File: src/rtl/prod_disp_pkg.sv
// Shared types and constants for the product BCD display: FSM states,
// display digit codes and active-low 7-segment cathode patterns.
package prod_disp_pkg;

  typedef enum logic [1:0] {
    IDLE,
    ABS,
    CONV,
    DONE
  } state_t;

  typedef enum logic [3:0] {
    DIG_0,
    DIG_1,
    DIG_2,
    DIG_3,
    DIG_4,
    DIG_5,
    DIG_6,
    DIG_7,
    DIG_8,
    DIG_9,
    DIG_DASH,
    DIG_E,
    DIG_BLANK
  } digit_code_t;

  localparam int MAG_W       = 16;
  localparam int BCD_DIGITS  = 5;
  localparam int DISP_DIGITS = 4;

  // Cathode patterns: bit 7 is the decimal point (kept off), [6:0] = g..a.
  localparam logic [7:0] SEG_0     = 8'hC0;
  localparam logic [7:0] SEG_1     = 8'hF9;
  localparam logic [7:0] SEG_2     = 8'hA4;
  localparam logic [7:0] SEG_3     = 8'hB0;
  localparam logic [7:0] SEG_4     = 8'h99;
  localparam logic [7:0] SEG_5     = 8'h92;
  localparam logic [7:0] SEG_6     = 8'h82;
  localparam logic [7:0] SEG_7     = 8'hF8;
  localparam logic [7:0] SEG_8     = 8'h80;
  localparam logic [7:0] SEG_9     = 8'h90;
  localparam logic [7:0] SEG_DASH  = 8'hBF;
  localparam logic [7:0] SEG_E     = 8'h86;
  localparam logic [7:0] SEG_BLANK = 8'hFF;

  // Double-dabble correction applied to each BCD nibble before a shift.
  function automatic logic [3:0] dd_adjust(input logic [3:0] n);
    return (n >= 4'd5) ? (n + 4'd3) : n;
  endfunction

endpackage

File: src/rtl/bcd_seg7_decode.sv
// Combinational digit-code to active-low 7-segment cathode decoder.
module bcd_seg7_decode
  import prod_disp_pkg::*;
(
  input  digit_code_t code,
  output logic [7:0]  cathode
);

  always_comb begin
    cathode = SEG_BLANK;
    case (code)
      DIG_0:    cathode = SEG_0;
      DIG_1:    cathode = SEG_1;
      DIG_2:    cathode = SEG_2;
      DIG_3:    cathode = SEG_3;
      DIG_4:    cathode = SEG_4;
      DIG_5:    cathode = SEG_5;
      DIG_6:    cathode = SEG_6;
      DIG_7:    cathode = SEG_7;
      DIG_8:    cathode = SEG_8;
      DIG_9:    cathode = SEG_9;
      DIG_DASH: cathode = SEG_DASH;
      DIG_E:    cathode = SEG_E;
      default:  cathode = SEG_BLANK;
    endcase
  end

endmodule

File: src/rtl/prod_bcd_display.sv
// Signed product -> BCD (sequential double-dabble) -> 4-digit multiplexed display.
// Optional macro BLANK_LEADING_ZEROS_EN blanks leading zero digits.
module prod_bcd_display
  import prod_disp_pkg::*;
#(
  parameter int REFRESH_W = 18
) (
  input  logic                 clk,
  input  logic                 rst,
  input  logic                 in_valid,
  output logic                 in_ready,
  input  logic [MAG_W-1:0]     product,
  output logic [15:0]          bcd,
  output logic                 neg,
  output logic                 ovf,
  output logic                 bcd_valid,
  output logic [3:0]           anode,
  output logic [7:0]           cathode
);

  localparam int SHIFT_W = 4 * BCD_DIGITS;

  state_t                 state_reg, state_next;
  logic [MAG_W-1:0]       prod_reg;
  logic [MAG_W-1:0]       mag_reg;
  logic [SHIFT_W-1:0]     shift_reg;
  logic [3:0]             bit_cnt_reg;
  logic                   neg_work_reg;
  logic [15:0]            bcd_reg;
  logic                   neg_reg;
  logic                   ovf_reg;
  digit_code_t            disp_reg  [DISP_DIGITS];
  digit_code_t            disp_next [DISP_DIGITS];
  logic [REFRESH_W-1:0]   refresh_cnt_reg;

  logic [SHIFT_W-1:0]     adj;
  logic [SHIFT_W-1:0]     shift_next;
  logic                   dd_carry;
  logic                   ovf_next;
  logic [15:0]            res;
  logic [1:0]             digit_sel;

  genvar gi;

  // ---------------- FSM ----------------
  always_ff @(posedge clk or negedge rst) begin
    if (!rst) state_reg <= IDLE;
    else      state_reg <= state_next;
  end

  always_comb begin
    state_next = state_reg;
    in_ready   = 1'b0;
    bcd_valid  = 1'b0;
    case (state_reg)
      IDLE: begin
        in_ready = 1'b1;
        if (in_valid) state_next = ABS;
      end
      ABS:  state_next = CONV;
      CONV: if (bit_cnt_reg == 4'd15) state_next = DONE;
      DONE: begin
        bcd_valid  = 1'b1;
        state_next = IDLE;
      end
      default: state_next = IDLE;
    endcase
  end

  // ---------------- double-dabble step ----------------
  generate
    for (gi = 0; gi < BCD_DIGITS; gi++) begin : g_adj
      assign adj[gi*4 +: 4] = dd_adjust(shift_reg[gi*4 +: 4]);
    end
  endgenerate

  assign shift_next = {adj[SHIFT_W-2:0], mag_reg[MAG_W-1]};
  // A carry out of the top digit could only mean an undisplayable value.
  assign dd_carry   = adj[SHIFT_W-1];
  assign res        = shift_next[15:0];
  assign ovf_next   = dd_carry | (neg_work_reg ? (shift_next[19:12] != 8'd0)
                                               : (shift_next[19:16] != 4'd0));

  // ---------------- display composition ----------------
`ifdef BLANK_LEADING_ZEROS_EN
  logic [4:1] lead_zero;
  logic [3:0] blank;

  assign lead_zero[4] = 1'b1;
  assign blank[0]     = 1'b0;
  assign disp_next[0] = ovf_next ? DIG_E : digit_code_t'(res[3:0]);

  generate
    for (gi = 1; gi < DISP_DIGITS; gi++) begin : g_disp
      assign lead_zero[gi] = (res[gi*4 +: 4] == 4'd0) && lead_zero[gi+1];
      assign blank[gi]     = lead_zero[gi];
      // The sign lands on the first blanked position left of the leading digit.
      assign disp_next[gi] = ovf_next                                 ? DIG_E    :
                             (neg_work_reg && blank[gi] && !blank[gi-1]) ? DIG_DASH :
                             blank[gi]                                ? DIG_BLANK :
                                                                        digit_code_t'(res[gi*4 +: 4]);
    end
  endgenerate
`else
  generate
    for (gi = 0; gi < DISP_DIGITS; gi++) begin : g_disp
      if (gi == DISP_DIGITS - 1) begin : g_top
        assign disp_next[gi] = ovf_next     ? DIG_E    :
                               neg_work_reg ? DIG_DASH :
                                              digit_code_t'(res[gi*4 +: 4]);
      end else begin : g_low
        assign disp_next[gi] = ovf_next ? DIG_E : digit_code_t'(res[gi*4 +: 4]);
      end
    end
  endgenerate
`endif

  // ---------------- datapath ----------------
  always_ff @(posedge clk or negedge rst) begin
    if (!rst) begin
      prod_reg     <= '0;
      mag_reg      <= '0;
      shift_reg    <= '0;
      bit_cnt_reg  <= '0;
      neg_work_reg <= 1'b0;
      bcd_reg      <= '0;
      neg_reg      <= 1'b0;
      ovf_reg      <= 1'b0;
`ifdef BLANK_LEADING_ZEROS_EN
      disp_reg     <= '{DIG_0, DIG_BLANK, DIG_BLANK, DIG_BLANK};
`else
      disp_reg     <= '{DIG_0, DIG_0, DIG_0, DIG_0};
`endif
    end else begin
      case (state_reg)
        IDLE: if (in_valid) prod_reg <= product;
        ABS: begin
          neg_work_reg <= prod_reg[MAG_W-1];
          mag_reg      <= prod_reg[MAG_W-1] ? (16'd0 - prod_reg) : prod_reg;
          shift_reg    <= '0;
          bit_cnt_reg  <= '0;
        end
        CONV: begin
          shift_reg   <= shift_next;
          mag_reg     <= {mag_reg[MAG_W-2:0], 1'b0};
          bit_cnt_reg <= bit_cnt_reg + 4'd1;
          if (bit_cnt_reg == 4'd15) begin
            bcd_reg  <= res;
            neg_reg  <= neg_work_reg;
            ovf_reg  <= ovf_next;
            disp_reg <= disp_next;
          end
        end
        default: ;
      endcase
    end
  end

  // ---------------- refresh scan ----------------
  always_ff @(posedge clk or negedge rst) begin
    if (!rst) refresh_cnt_reg <= '0;
    else      refresh_cnt_reg <= refresh_cnt_reg + {{(REFRESH_W-1){1'b0}}, 1'b1};
  end

  assign digit_sel = refresh_cnt_reg[REFRESH_W-1 -: 2];
  assign anode     = ~(4'b0001 << digit_sel);

  bcd_seg7_decode u_decode (
    .code    (disp_reg[digit_sel]),
    .cathode (cathode)
  );

  assign bcd = bcd_reg;
  assign neg = neg_reg;
  assign ovf = ovf_reg;

endmodule

File: config.mk
export PLATFORM = asap7
export DESIGN_NAME = prod_bcd_display
export DESIGN_NICKNAME = d
export VERILOG_FILES = /design/src/rtl/prod_disp_pkg.sv /design/src/rtl/bcd_seg7_decode.sv /design/src/rtl/prod_bcd_display.sv
export SDC_FILE = /design/constraint.sdc
export NUM_CORES = 1
export LEC_CHECK = 0
export ABC_AREA = 1
export BUFFER_PORTS_ARGS = -buffer_cell BUFx2_ASAP7_75t_R
export CORE_MARGIN = 1
export CORE_UTILIZATION = 65
export CORNER = BC
export CTS_CLUSTER_DIAMETER = 20
export DETAILED_ROUTE_END_ITERATION = 8
export PLACE_DENSITY_LB_ADDON = 0.1
export SLEW_MARGIN = 0
export SYNTH_ARGS = -nofsm -noshare
export SYNTH_HDL_FRONTEND = slang
export SYNTH_HIERARCHICAL = 1
export SYNTH_MINIMUM_KEEP_SIZE = 0
export SYNTH_SLANG_ARGS = --single-unit
File: constraint.sdc
# times in ps, capacitances in fF
create_clock -name clk -period 385 [get_ports clk]
set_clock_uncertainty 10 [all_clocks]
set_input_delay 19.25 -clock clk [delete_from_list [all_inputs] [get_ports clk]]
set_output_delay 19.25 -clock clk [all_outputs]
set_load 2 [all_outputs]
* After elaboration in Yosys (flattened, before gate mapping)
Memory sizes are Yosys's and may differ from the RTL's. Index checks and enable logic that the tools add are counted.
Operators by class: add/sub/neg operators 8, magnitude comparators 6, equality and inequality tests 6, shifts and indexed selects 1, multiplexer cells 23, bitwise logic cells 3, reduce and logical (&&, ||, !) cells 7
Operators by type and width (count):
- 2-to-1 mux 4 bit | 12
- case mux 20 bit (2 select lines) | 1
- case mux 16 bit (2 select lines) | 1
- adder 4 x 2 -> 4 bit (second input constant) | 5
- greater-or-equal comparator 4 x 3 -> 1 bit (second input constant) | 5
- adder 18 x 1 -> 18 bit (second input constant) | 1
- 2-to-1 mux 16 bit | 1
- subtractor 1 x 16 -> 16 bit (first input constant) | 1
- binary-select mux 4 bit (select 2 bit) | 1
- case mux 2 bit (4 select lines) | 1
- case mux 4 bit (2 select lines) | 1
- nonzero test 8 bit | 1
- AND reduction 2 bit | 3
- adder 4 x 1 -> 4 bit (second input constant) | 1
- == test 2 bit (second input constant) | 2
- == test 4 bit (second input constant) | 1
- 2-to-1 mux 2 bit | 2
- != test 2 bit (second input constant) | 2
- inverter 4 bit | 1
- nonzero test 4 bit | 1
- left shift 1 x 2 -> 4 bit (first input constant) | 1
- greater-or-equal comparator 3 bit (second input constant) | 1
- 2-to-1 mux 1 bit | 3
- inverter 2 -> 3 bit | 1
- 4 further kinds | 4
Storage, ports and cells: register bits after elaboration 111, bits in read-only memories 112, bits of input ports 19, output and inout bits 32, logic and storage cells 69, memories kept 1
Memory list:
- (name not given) | depth 16, width 7, rd ports 1, clocked after memory_dff 0, write ports 0, RTL line bcd_seg7_decode.sv:11 | case (code)

* Longest topological paths before layout
Gate-level depths: netlist (run 1).
depth after elaboration 6, mapped depth 10, depth with buffers taken out 9

* Hierarchy
The synthesis (run 1) kept the hierarchy.
By module, submodules not included:
- prod_bcd_display | instances 1, cells an instance 580, area an instance 86.664 µm², sequential area each 42.078 µm²
- bcd_seg7_decode | instances 1, cells an instance 27, area an instance 2.872 µm², sequential area each 0.000 µm²

* Least setup slack after synthesis (run 1)
No wires, ideal clock.
path kind register to output, from reg refresh_cnt_reg[16], to out cathode[3], arrival time 207.5 ps, required time 355.8 ps, path slack 148.2 ps, cell stages (with the launch flop) 10, buffers on the path 0, path through DFFASRHQNx1 INVx1 NOR2x1 INVx1 OAI22x1 AO221x1 INVx4 NOR2x2 NOR2x2 XOR2x1
On the way: cells in the longest elaborated chain, start to end 5
Ends and longest elaborated chain:
- start: declaration | RTL line prod_bcd_display.sv:34 | logic [REFRESH_W-1:0] refresh_cnt_reg;
- start signal: assignment | RTL line prod_bcd_display.sv:162 | else refresh_cnt_reg <= refresh_cnt_reg + {{(REFRESH_W-1){1'b0}}, 1'b1};
- inverter 2 -> 3 bit (not written as such) | RTL line prod_bcd_display.sv:169 | .code (disp_reg[digit_sel]),
- binary-select mux 4 bit (select 2 bit) | RTL line prod_bcd_display.sv:169
- 2-to-1 mux 4 bit (not written as such) (2 in series) | RTL line prod_bcd_display.sv:169
- memory (16 x 7 bit)
- end: declaration | RTL line prod_bcd_display.sv:18 | output logic [7:0] cathode
Every way passes these cells. The select of a mux whose other input is x is not followed.

* Worst setup path after layout (run 1)
Same ends and word-level chain as after synthesis.

==> results of run 1 <==
layer usage:
| layer | up-vias | GRT usage (%) | share of wire (%) |
|---|---|---|---|
| M1 | 2235 | - | - |
| M2 | 3278 | 22.7 | 34 |
| M3 | 358 | 22.6 | 55 |
| M4 | 32 | 2.25 | 9.2 |
| M5 | 0 | 2.48 | 1.8 |
| M6 | 0 | 0 | 0 |
| M7 | - | 0 | 0 |
logic make-up (layout without fill, tap and decap cells):
kind of cell	count (synthesis)	in the layout
AO/OA/AOI/OAI	174	174
AND/OR/NAND/NOR	156	156
buffers and inverters	129	225
flip-flops	111	111
XOR/XNOR	35	35
other	2	112
power breakdown:
part / internal (mW) / leakage, nW / switching [mW]
clock: 0.0842 / 1.29 / 0.149
sequential: 0.468 / 11.8 / 0.129
combinational: 0.396 / 36.6 / 0.506
total: 0.948 / 49.6 / 0.783
repair_timing:
action,in CTS,in global routing
hold endpoints to repair,53,7
hold buffers,51,2
setup buffers,0,0
setup endpoints to repair,0,0
worst max path at each step:
stage,from,to,slack [ps]
after floorplan,refresh_cnt_reg[16],cathode[3],148
after global placement,state_reg[1],mag_reg[15],107
after detailed placement,state_reg[1],mag_reg[15],99
after CTS,refresh_cnt_reg[16],cathode[3],69
after global routing,refresh_cnt_reg[16],cathode[3],58
final,refresh_cnt_reg[16],cathode[3],71
worst register-to-register path: cells and delay by family, from the launching register on:
kind                   cells  stage delay [ps]
AO/OA/AOI/OAI              2               48
buffers and inverters      2              102
flip-flops                 1               61
AND/OR/NAND/NOR            2               60
layout make-up:
type	count	area [sq um]	share of cell area (%)
Clock inverter	6	0.510	0.491
Timing Repair Buffer	108	8.02	7.72
Tie cell	112	4.90	4.72
Tap cell	86	2.51	2.41
Inverter	101	4.52	4.35
Multi-Input combinational cell	365	40.2	38.7
Clock buffer	10	1.15	1.11
Sequential cell	111	42.1	40.5
per-stage QoR:
stage                     instances  setup WS, ps  hold slack [ps]
after global placement          830           107             24.0
after floorplan                 717           148            -7.65
final                           899          70.7             4.59
after CTS                       897          69.1            0.319
after detailed placement        830          99.1             24.1
after global routing            899          57.9             2.48
cell usage after synthesis, types with 2 or more instances:
master / count / area [sq um]
DFFASRHQNx1: 111 / 42.1
INVx1: 96 / 4.20
NOR2x1: 65 / 5.69
AO21x1: 55 / 4.81
OAI21x1: 39 / 4.55
NAND2x1: 35 / 3.06
AND2x2: 24 / 2.10
XOR2x2: 23 / 3.69
AOI21x1: 22 / 2.57
AO22x1: 16 / 2.10
BUFx2: 15 / 1.09
OAI22x1: 14 / 2.04
AND3x1: 12 / 1.05
XNOR2x2: 9 / 1.44
NAND3x1: 7 / 1.12
OA21x2: 7 / 0.714
AO221x1: 6 / 0.875
BUFx6f: 6 / 0.875
OA22x2: 6 / 0.875
AOI22x1: 5 / 0.729
BUFx3: 5 / 0.437
INVx2: 4 / 0.233
NOR2x2: 4 / 0.583
NAND2x2: 3 / 0.437
XOR2x1: 3 / 0.525
AND4x1: 2 / 0.204
AO21x2: 2 / 0.204
BUFx4f: 2 / 0.233
NOR3x1: 2 / 0.321
TIEHIx1: 2 / 0.0875
==> flow_summary.json, run 1 <==
{
  "grt_use_total_pct": 10.3,
  "grt_max_degree": 75,
  "dieArea_sq_um": 189,
  "hp-start": "product[7]",
  "seq_area_frac_synth_pct": 47.0,
  "area_growth_pct": 16.0,
  "worstPathArrival_ps": 285,
  "cts_sinks": 111,
  "report.final.hold_viol_count": 0,
  "first_global_vias": 5475,
  "fin_util_pct": 76.7,
  "synth_area_per_cell_sq_um": 0.148,
  "post-route-period-util_pct": 81.6,
  "wl_per_cell_um": 1.70,
  "r2r_cells": 6,
  "setup_viol": 0,
  "core_sq_um": 135,
  "timing.critical_path.buf_inv": 4,
  "synth-xor-area-share_pct": 6.32,
  "synth_comb_area_leader": "compound AO/OA/AOI/OAI gates",
  "synth_warnings": 33,
  "timing.critical_path.to_type": "output pin",
  "worstSkewPairLatency_ps": 51,
  "cts_inserted_buffers": 9,
  "final_cell_mix": "TIEHIx1 (112), DFFASRHQNx1 (111), BUFx2 (102)",
  "critPathSlowestCell": "DFFASRHQNx1",
  "fin_area_sq_um": 104,
  "antenna_cells": 0,
  "worst_pin_slew_ps": 148,
  "synth-async-reset-ratio_pct": 100,
  "start_util_pct": 66.1,
  "p_per_area_nw_per_um2": 16700,
  "boundaryPins": 51,
  "power_leakage_nw": 49.6,
  "die_x_um": 13.7,
  "grt_pass1_wl_mm": 2.58,
  "grt-ovfl-total": 0,
  "vias": 5903,
  "synthCells": 607,
  "rrSetupSlack_ps": 95,
  "holdPathStages": 5,
  "fillCellCount": 654,
  "crit_required_ps": 356,
  "ys.flop_type": "DFFASRHQNx1",
  "relSlewSlack_pct": 53.6,
  "status": "completed",
  "synth-simple-area-share_pct": 16.5,
  "wl_m3_um": 834,
  "ant_nets": 0,
  "crit_fanout": 4,
  "hold_path_end": "prod_reg[7]",
  "drt_wl_total_mm": 1.53,
  "cts_max_level": 3,
  "post_dp_cell_area_sq_um": 98.4,
  "maxSlewViolCount": 0,
  "cts_tree": "built",
  "post-dp-hpwl_mm": 1.08,
  "synth_compound_area_share_pct": 22.1,
  "finalNetCount": 827,
  "cts.clk_slew.worst_paths_ps": 23,
  "rows": 43,
  "timing.rr.end": "mag_reg[15]",
  "drive_gt1_share_pct": 25.7,
  "fmax_mhz": 3180,
  "r2r_start": "state_reg[1]",
  "largest_reg_flops": 20,
  "peakVddDrop_mv": 5.05,
  "viasPerCell": 6.57,
  "ys_types": 35,
  "gp_congestion": 0.536,
  "yosys.area_share.adder_pct": 0,
  "crit_family": "buffers and inverters",
  "critPathMaxStageDelay_ps": 54,
  "setup_tns_ps": 0,
  "cts-root-buf": "BUFx4",
  "layout_commonest_cell": "TIEHIx1",
  "die_height_um": 13.7,
  "portBuffers": 49,
  "synth_seq_cells": 111,
  "cts_buffer_depth": 2,
  "dr.pass1.iters": 4,
  "wl_m4_um": 140,
  "post_cts_resized": 0,
  "path_cells": "INVx1 > NOR2x1 > INVx1 > OAI22x1 > AO221x1 > INVx4 > NOR2x2 > NOR2x2 > XOR2x1 > BUFx2",
  "wl_m2_um": 527,
  "drtIter0Drc": 205,
  "rsz0062_at_grt": "no",
  "finalPower_mw": 1.73,
  "period_minus_slack_ps": 314,
  "path_class": "reg2out",
  "startpoint_type": "flop",
  "syn_area_sq_um": 89.5,
  "hp-class": "in2reg",
  "crit_cells": 10,
  "drv_cap": 0,
  "drc_errors": 0
}
No activity file was read; power rests on OpenSTA's default activity.
==> run 2: changes to the inputs <==
--- a/config.mk
+++ b/config.mk
@@ -8,7 +8,7 @@
 export ABC_AREA = 1
 export BUFFER_PORTS_ARGS = -buffer_cell BUFx2_ASAP7_75t_R
 export CORE_MARGIN = 1
-export CORE_UTILIZATION = 65
+export CORE_UTILIZATION = 61
 export CORNER = BC
 export CTS_CLUSTER_DIAMETER = 20
 export DETAILED_ROUTE_END_ITERATION = 8
==> constraint.sdc (replaced) <==
# times in ps, capacitances in fF
create_clock -name clk -period 310 [get_ports clk]
set_clock_uncertainty 10 [all_clocks]
set_input_delay 15.5 -clock clk [delete_from_list [all_inputs] [get_ports clk]]
set_output_delay 15.5 -clock clk [all_outputs]
set_load 2 [all_outputs]
==> flow_summary.json, run 2 (same netlist as run 1, synthesis figures left out) <==
{
  "rows": 44,
  "fillCellCount": 693,
  "viasPerCell": 6.43,
  "die_x_um": 14.1,
  "first_global_vias": 5687,
  "cts-root-buf": "BUFx4",
  "p_per_area_nw_per_um2": 20400,
  "gp_congestion": 0.544,
  "setup_tns_ps": 0,
  "r2r_cells": 6,
  "cts_buffer_depth": 2,
  "vias": 5912,
  "worstPathArrival_ps": 273,
  "post-route-period-util_pct": 96.3,
  "path_cells": "INVx1 > NOR2x1 > INVx1 > OAI22x1 > AO221x1 > INVx2 > NAND2x2 > AND2x4 > AO21x2 > BUFx2",
  "fin_area_sq_um": 106,
  "fmax_mhz": 3350,
  "drive_gt1_share_pct": 27.4,
  "r2r_start": "bit_cnt_reg[0]",
  "post-dp-hpwl_mm": 1.13,
  "finalNetCount": 846,
  "regArea_sq_um": 42.1,
  "layout_commonest_cell": "BUFx2",
  "drtIter0Drc": 143,
  "report.final.hold_viol_count": 0,
  "path_class": "reg2out",
  "hp-class": "in2async",
  "wl_per_cell_um": 1.73,
  "cts_tree": "built",
  "drc_errors": 0,
  "portBuffers": 49,
  "rsz0062_at_grt": "no",
  "multi_input_area_sq_um": 40.2,
  "crit_required_ps": 285,
  "critPathSlowestCell": "DFFASRHQNx1",
  "cts_sinks": 111,
  "rrSetupSlack_ps": 41,
  "status": "completed",
  "cts_inserted_buffers": 9,
  "post-place-ws_ps": 48.7,
  "area_growth_pct": 18.0,
  "crit_fanout": 5,
  "setup_viol": 0,
  "post_dp_cell_area_sq_um": 98.8,
  "drv_cap": 0,
  "drt_wl_total_mm": 1.59,
  "period_minus_slack_ps": 299,
  "core_sq_um": 143,
  "cts.clk_slew.worst_paths_ps": 23,
  "startpoint_type": "flop",
  "maxSlewViolCount": 0,
  "start_util_pct": 62.6,
  "grt_use_total_pct": 10.4,
  "final_cell_mix": "BUFx2 (118), TIEHIx1 (112), DFFASRHQNx1 (111)",
  "boundaryPins": 51,
  "grt_pass1_wl_mm": 2.66,
  "crit_path_frequent_cell": "INVx1",
  "worst_pin_slew_ps": 153,
  "worstSkewPairLatency_ps": 51,
  "worst_slack_ps": 11.4,
  "timing.rr.end": "disp_reg[9]",
  "timing.critical_path.to_type": "output pin",
  "dr.pass1.iters": 4,
  "grt_max_degree": 43,
  "post_cts_resized": 0,
  "dieArea_sq_um": 199,
  "power_leakage_nw": 50.8,
  "peakVddDrop_mv": 6.58,
  "largest_reg_flops": 20,
  "die_height_um": 14.1,
  "relSlewSlack_pct": 52.2,
  "critPathMaxStageDelay_ps": 46,
  "ant_nets": 0,
  "antenna_cells": 0,
  "cts_max_level": 3,
  "grt-ovfl-total": 0
}
-- run 2: cell count changes in the layout (fill, tap and decap cells not counted) --
cell	change
INVx3	-2
BUFx12	-1
BUFx8	+1
BUFx2	+16
CKINVDCx5p33	+1
BUFx6f	+1
BUFx3	+3
-- run 2: layer usage --
layer / up-vias / wire length [um] / GRT usage [%]
M7: - / 0 / 0
M2: 3291 / 539 / 21.9
M3: 318 / 882 / 23.6
M4: 30 / 137 / 2.59
M1: 2273 / - / -
M6: 0 / 0 / 0
M5: 0 / 30 / 2.18
-- run 2: timing repair --
item	CTS	global route
hold endpoints to repair	65	0
hold buffers	68	0
setup buffers	1	0
setup endpoints to repair	4	0
-- run 2: layout make-up --
type,instances,area share [%]
clock buffers,11,1.10
clock inverters,5,0.649
inverters,101,4.28
multi-input cells,365,38.1
flip-flops and latches,111,39.8
well taps,88,2.43
tie cells,112,4.64
repair buffers,127,9.01
-- run 2: worst max-delay path by stage --
stage	startpoint	slack [ps]	to
after floorplan	refresh_cnt_reg[16]	77	cathode[3]
after CTS	refresh_cnt_reg[16]	10	cathode[2]
after global placement	bit_cnt_reg[0]	53	disp_reg[2]
after detailed placement	bit_cnt_reg[0]	49	disp_reg[2]
final	refresh_cnt_reg[16]	11	cathode[1]
after global routing	refresh_cnt_reg[16]	0.1	cathode[3]
-- run 2: per-stage QoR --
step                total power, mW  std cells  hold slack (ps)  util, %
finish                         2.15        920            0.988     73.8
global route                   2.22        920             3.14     73.8
CTS                            2.15        920             1.75     73.8
detailed placement             1.81        835             20.4     69.0
global placement               1.79        835             20.2     69.0
floorplan                      1.74        717            -11.4        -
-- run 2: power breakdown --
part / switching (mW) / internal, mW / leakage (nW) / total, mW
Clock: 0.184 / 0.101 / 1.25 / 0.286
Sequential: 0.157 / 0.580 / 11.8 / 0.738
Combinational: 0.628 / 0.500 / 37.8 / 1.13
Total: 0.969 / 1.18 / 50.8 / 2.15
-- run 2: critical path, delay by kind of cell (launching register included) --
| family | cells | cell delay (ps) |
|---|---|---|
| buffers and inverters | 4 | 72 |
| AO/OA/AOI/OAI | 3 | 65 |
| flip-flops | 1 | 46 |
| AND/OR/NAND/NOR | 3 | 38 |
==> run 3: changes to the inputs <==
==> constraint.sdc (replaced) <==
# times in ps, capacitances in fF
create_clock -name clk -period 300 [get_ports clk]
set_clock_uncertainty 10 [all_clocks]
set_input_delay 15 -clock clk [delete_from_list [all_inputs] [get_ports clk]]
set_output_delay 15 -clock clk [all_outputs]
set_load 2 [all_outputs]
==> flow_summary.json, run 3 (same netlist as run 1, synthesis figures left out) <==
{
  "post_dp_cell_area_sq_um": 99.0,
  "final_cell_mix": "BUFx2 (119), TIEHIx1 (112), DFFASRHQNx1 (111)",
  "cts_sinks": 111,
  "rrSetupSlack_ps": 32,
  "worstPathArrival_ps": 262,
  "wl_m4_um": 140,
  "die_x_um": 14.1,
  "largest_reg_flops": 20,
  "crit_fanout": 5,
  "post-route-period-util_pct": 95.8,
  "drc_errors": 0,
  "finalNetCount": 851,
  "cts_inserted_buffers": 9,
  "top_usage_layer": "M3",
  "cts_buffer_depth": 2,
  "drtIter0Drc": 118,
  "drt_wl_total_mm": 1.57,
  "setup_viol": 0,
  "core_sq_um": 143,
  "post-place-ws_ps": 41.7,
  "dr.pass1.iters": 3,
  "path_class": "reg2out",
  "hp-class": "in2async",
  "ant_nets": 0,
  "worstSkewPairLatency_ps": 51,
  "antenna_cells": 0,
  "fin_area_sq_um": 106,
  "dieArea_sq_um": 199,
  "regArea_sq_um": 42.1,
  "period_minus_slack_ps": 287,
  "grt_pass1_wl_mm": 2.61,
  "rows": 44,
  "holdWs_ps": 7.63,
  "relSlewSlack_pct": 67.2,
  "area_growth_pct": 18.1,
  "fillCellCount": 730,
  "grt_use_m3_pct": 23.0,
  "portBuffers": 49,
  "grtUsagem2_pct": 21.1,
  "worst_slack_ps": 12.7,
  "multi_input_area_sq_um": 40.2,
  "viasPerCell": 6.36,
  "maxSlewViolCount": 0,
  "startpoint_type": "flop",
  "peakVddDrop_mv": 6.89,
  "drv_cap": 0,
  "power_leakage_nw": 51.0,
  "report.final.hold_viol_count": 0,
  "die_height_um": 14.1,
  "wl_m3_um": 869,
  "cts_tree": "built",
  "p_per_area_nw_per_um2": 21000,
  "vias": 5881,
  "wl_m2_um": 531,
  "worst_pin_slew_ps": 105,
  "fmax_mhz": 3480,
  "grt_use_total_pct": 10.1,
  "first_global_vias": 5732,
  "rsz0062_at_grt": "no",
  "boundaryPins": 51,
  "start_util_pct": 62.6,
  "timing.critical_path.to_type": "output pin",
  "crit_required_ps": 275,
  "cts_max_level": 3,
  "gp_congestion": 0.548,
  "cts-root-buf": "BUFx4",
  "grtUsagem4_pct": 2.87,
  "setup_tns_ps": 0,
  "grt-ovfl-total": 0,
  "drive_gt1_share_pct": 28.2,
  "post-dp-hpwl_mm": 1.13,
  "grt_max_degree": 46,
  "layout_commonest_cell": "BUFx2",
  "wl_per_cell_um": 1.70,
  "cts.clk_slew.worst_paths_ps": 25,
  "status": "completed"
}
## run 3: final cells by class
cell class	instances	share of cell area, %
inverters	101	4.32
well taps	88	2.43
clock buffers	11	1.10
repair buffers	132	9.35
tie cells	112	4.63
clock inverters	4	0.331
flip-flops and latches	111	39.8
multi-input cells	365	38.0
## run 3: metal layers
| layer | part of all wire [%] | vias to the layer above |
|---|---|---|
| M7 | 0 | - |
| M6 | 0 | 0 |
| M5 | 1.8 | 0 |
| M4 | 8.9 | 28 |
| M3 | 55 | 293 |
| M2 | 34 | 3280 |
| M1 | - | 2280 |
## run 3: critical path, cell delays in order (launching register included)
cell	delay, ps
DFFASRHQNx1	48
BUFx3	18
NOR2x1	10
INVx2	14
OAI22x1	9
AO221x1	34
INVx2	18
NAND2x2	10
AND2x4	16
AO21x2	17
BUFx2	15
## run 3: stage by stage
stage	power, mW	std cells	util, %
2_1_floorplan	1.80	717	-
3_3_place_gp	1.86	839	69.2
3_5_place_dp	1.88	839	69.2
4_1_cts	2.22	924	73.9
5_1_grt	2.29	924	73.9
6_report	2.22	924	73.9
## run 3: path summary, 6_finish.rpt
path                                      from            endpoint  cells past startpoint
max                        refresh_cnt_reg[16]          cathode[1]                     10
min                                        rst         prod_reg[5]                      5
max reg2reg                     bit_cnt_reg[0]         disp_reg[2]                      6
min reg2reg                 refresh_cnt_reg[0]  refresh_cnt_reg[0]                      0
max in group asynchronous                  rst          mag_reg[6]                      5
min in group clk                      in_valid        state_reg[0]                      4
## run 3: where the power goes
part | switching (mW) | internal, mW
Sequential | 0.147 | 0.600
Clock | 0.179 | 0.101
Combinational | 0.663 | 0.526
Total | 0.990 | 1.23
## run 3: what timing repair did
| item | in CTS | in global routing |
|---|---|---|
| setup endpoints to repair | 7 | 7 |
| setup buffers | 1 | 0 |
| endpoints found under the hold margin | 46 | 0 |
| hold buffers | 69 | 0 |
| gates resized for setup | 0 | 4 |
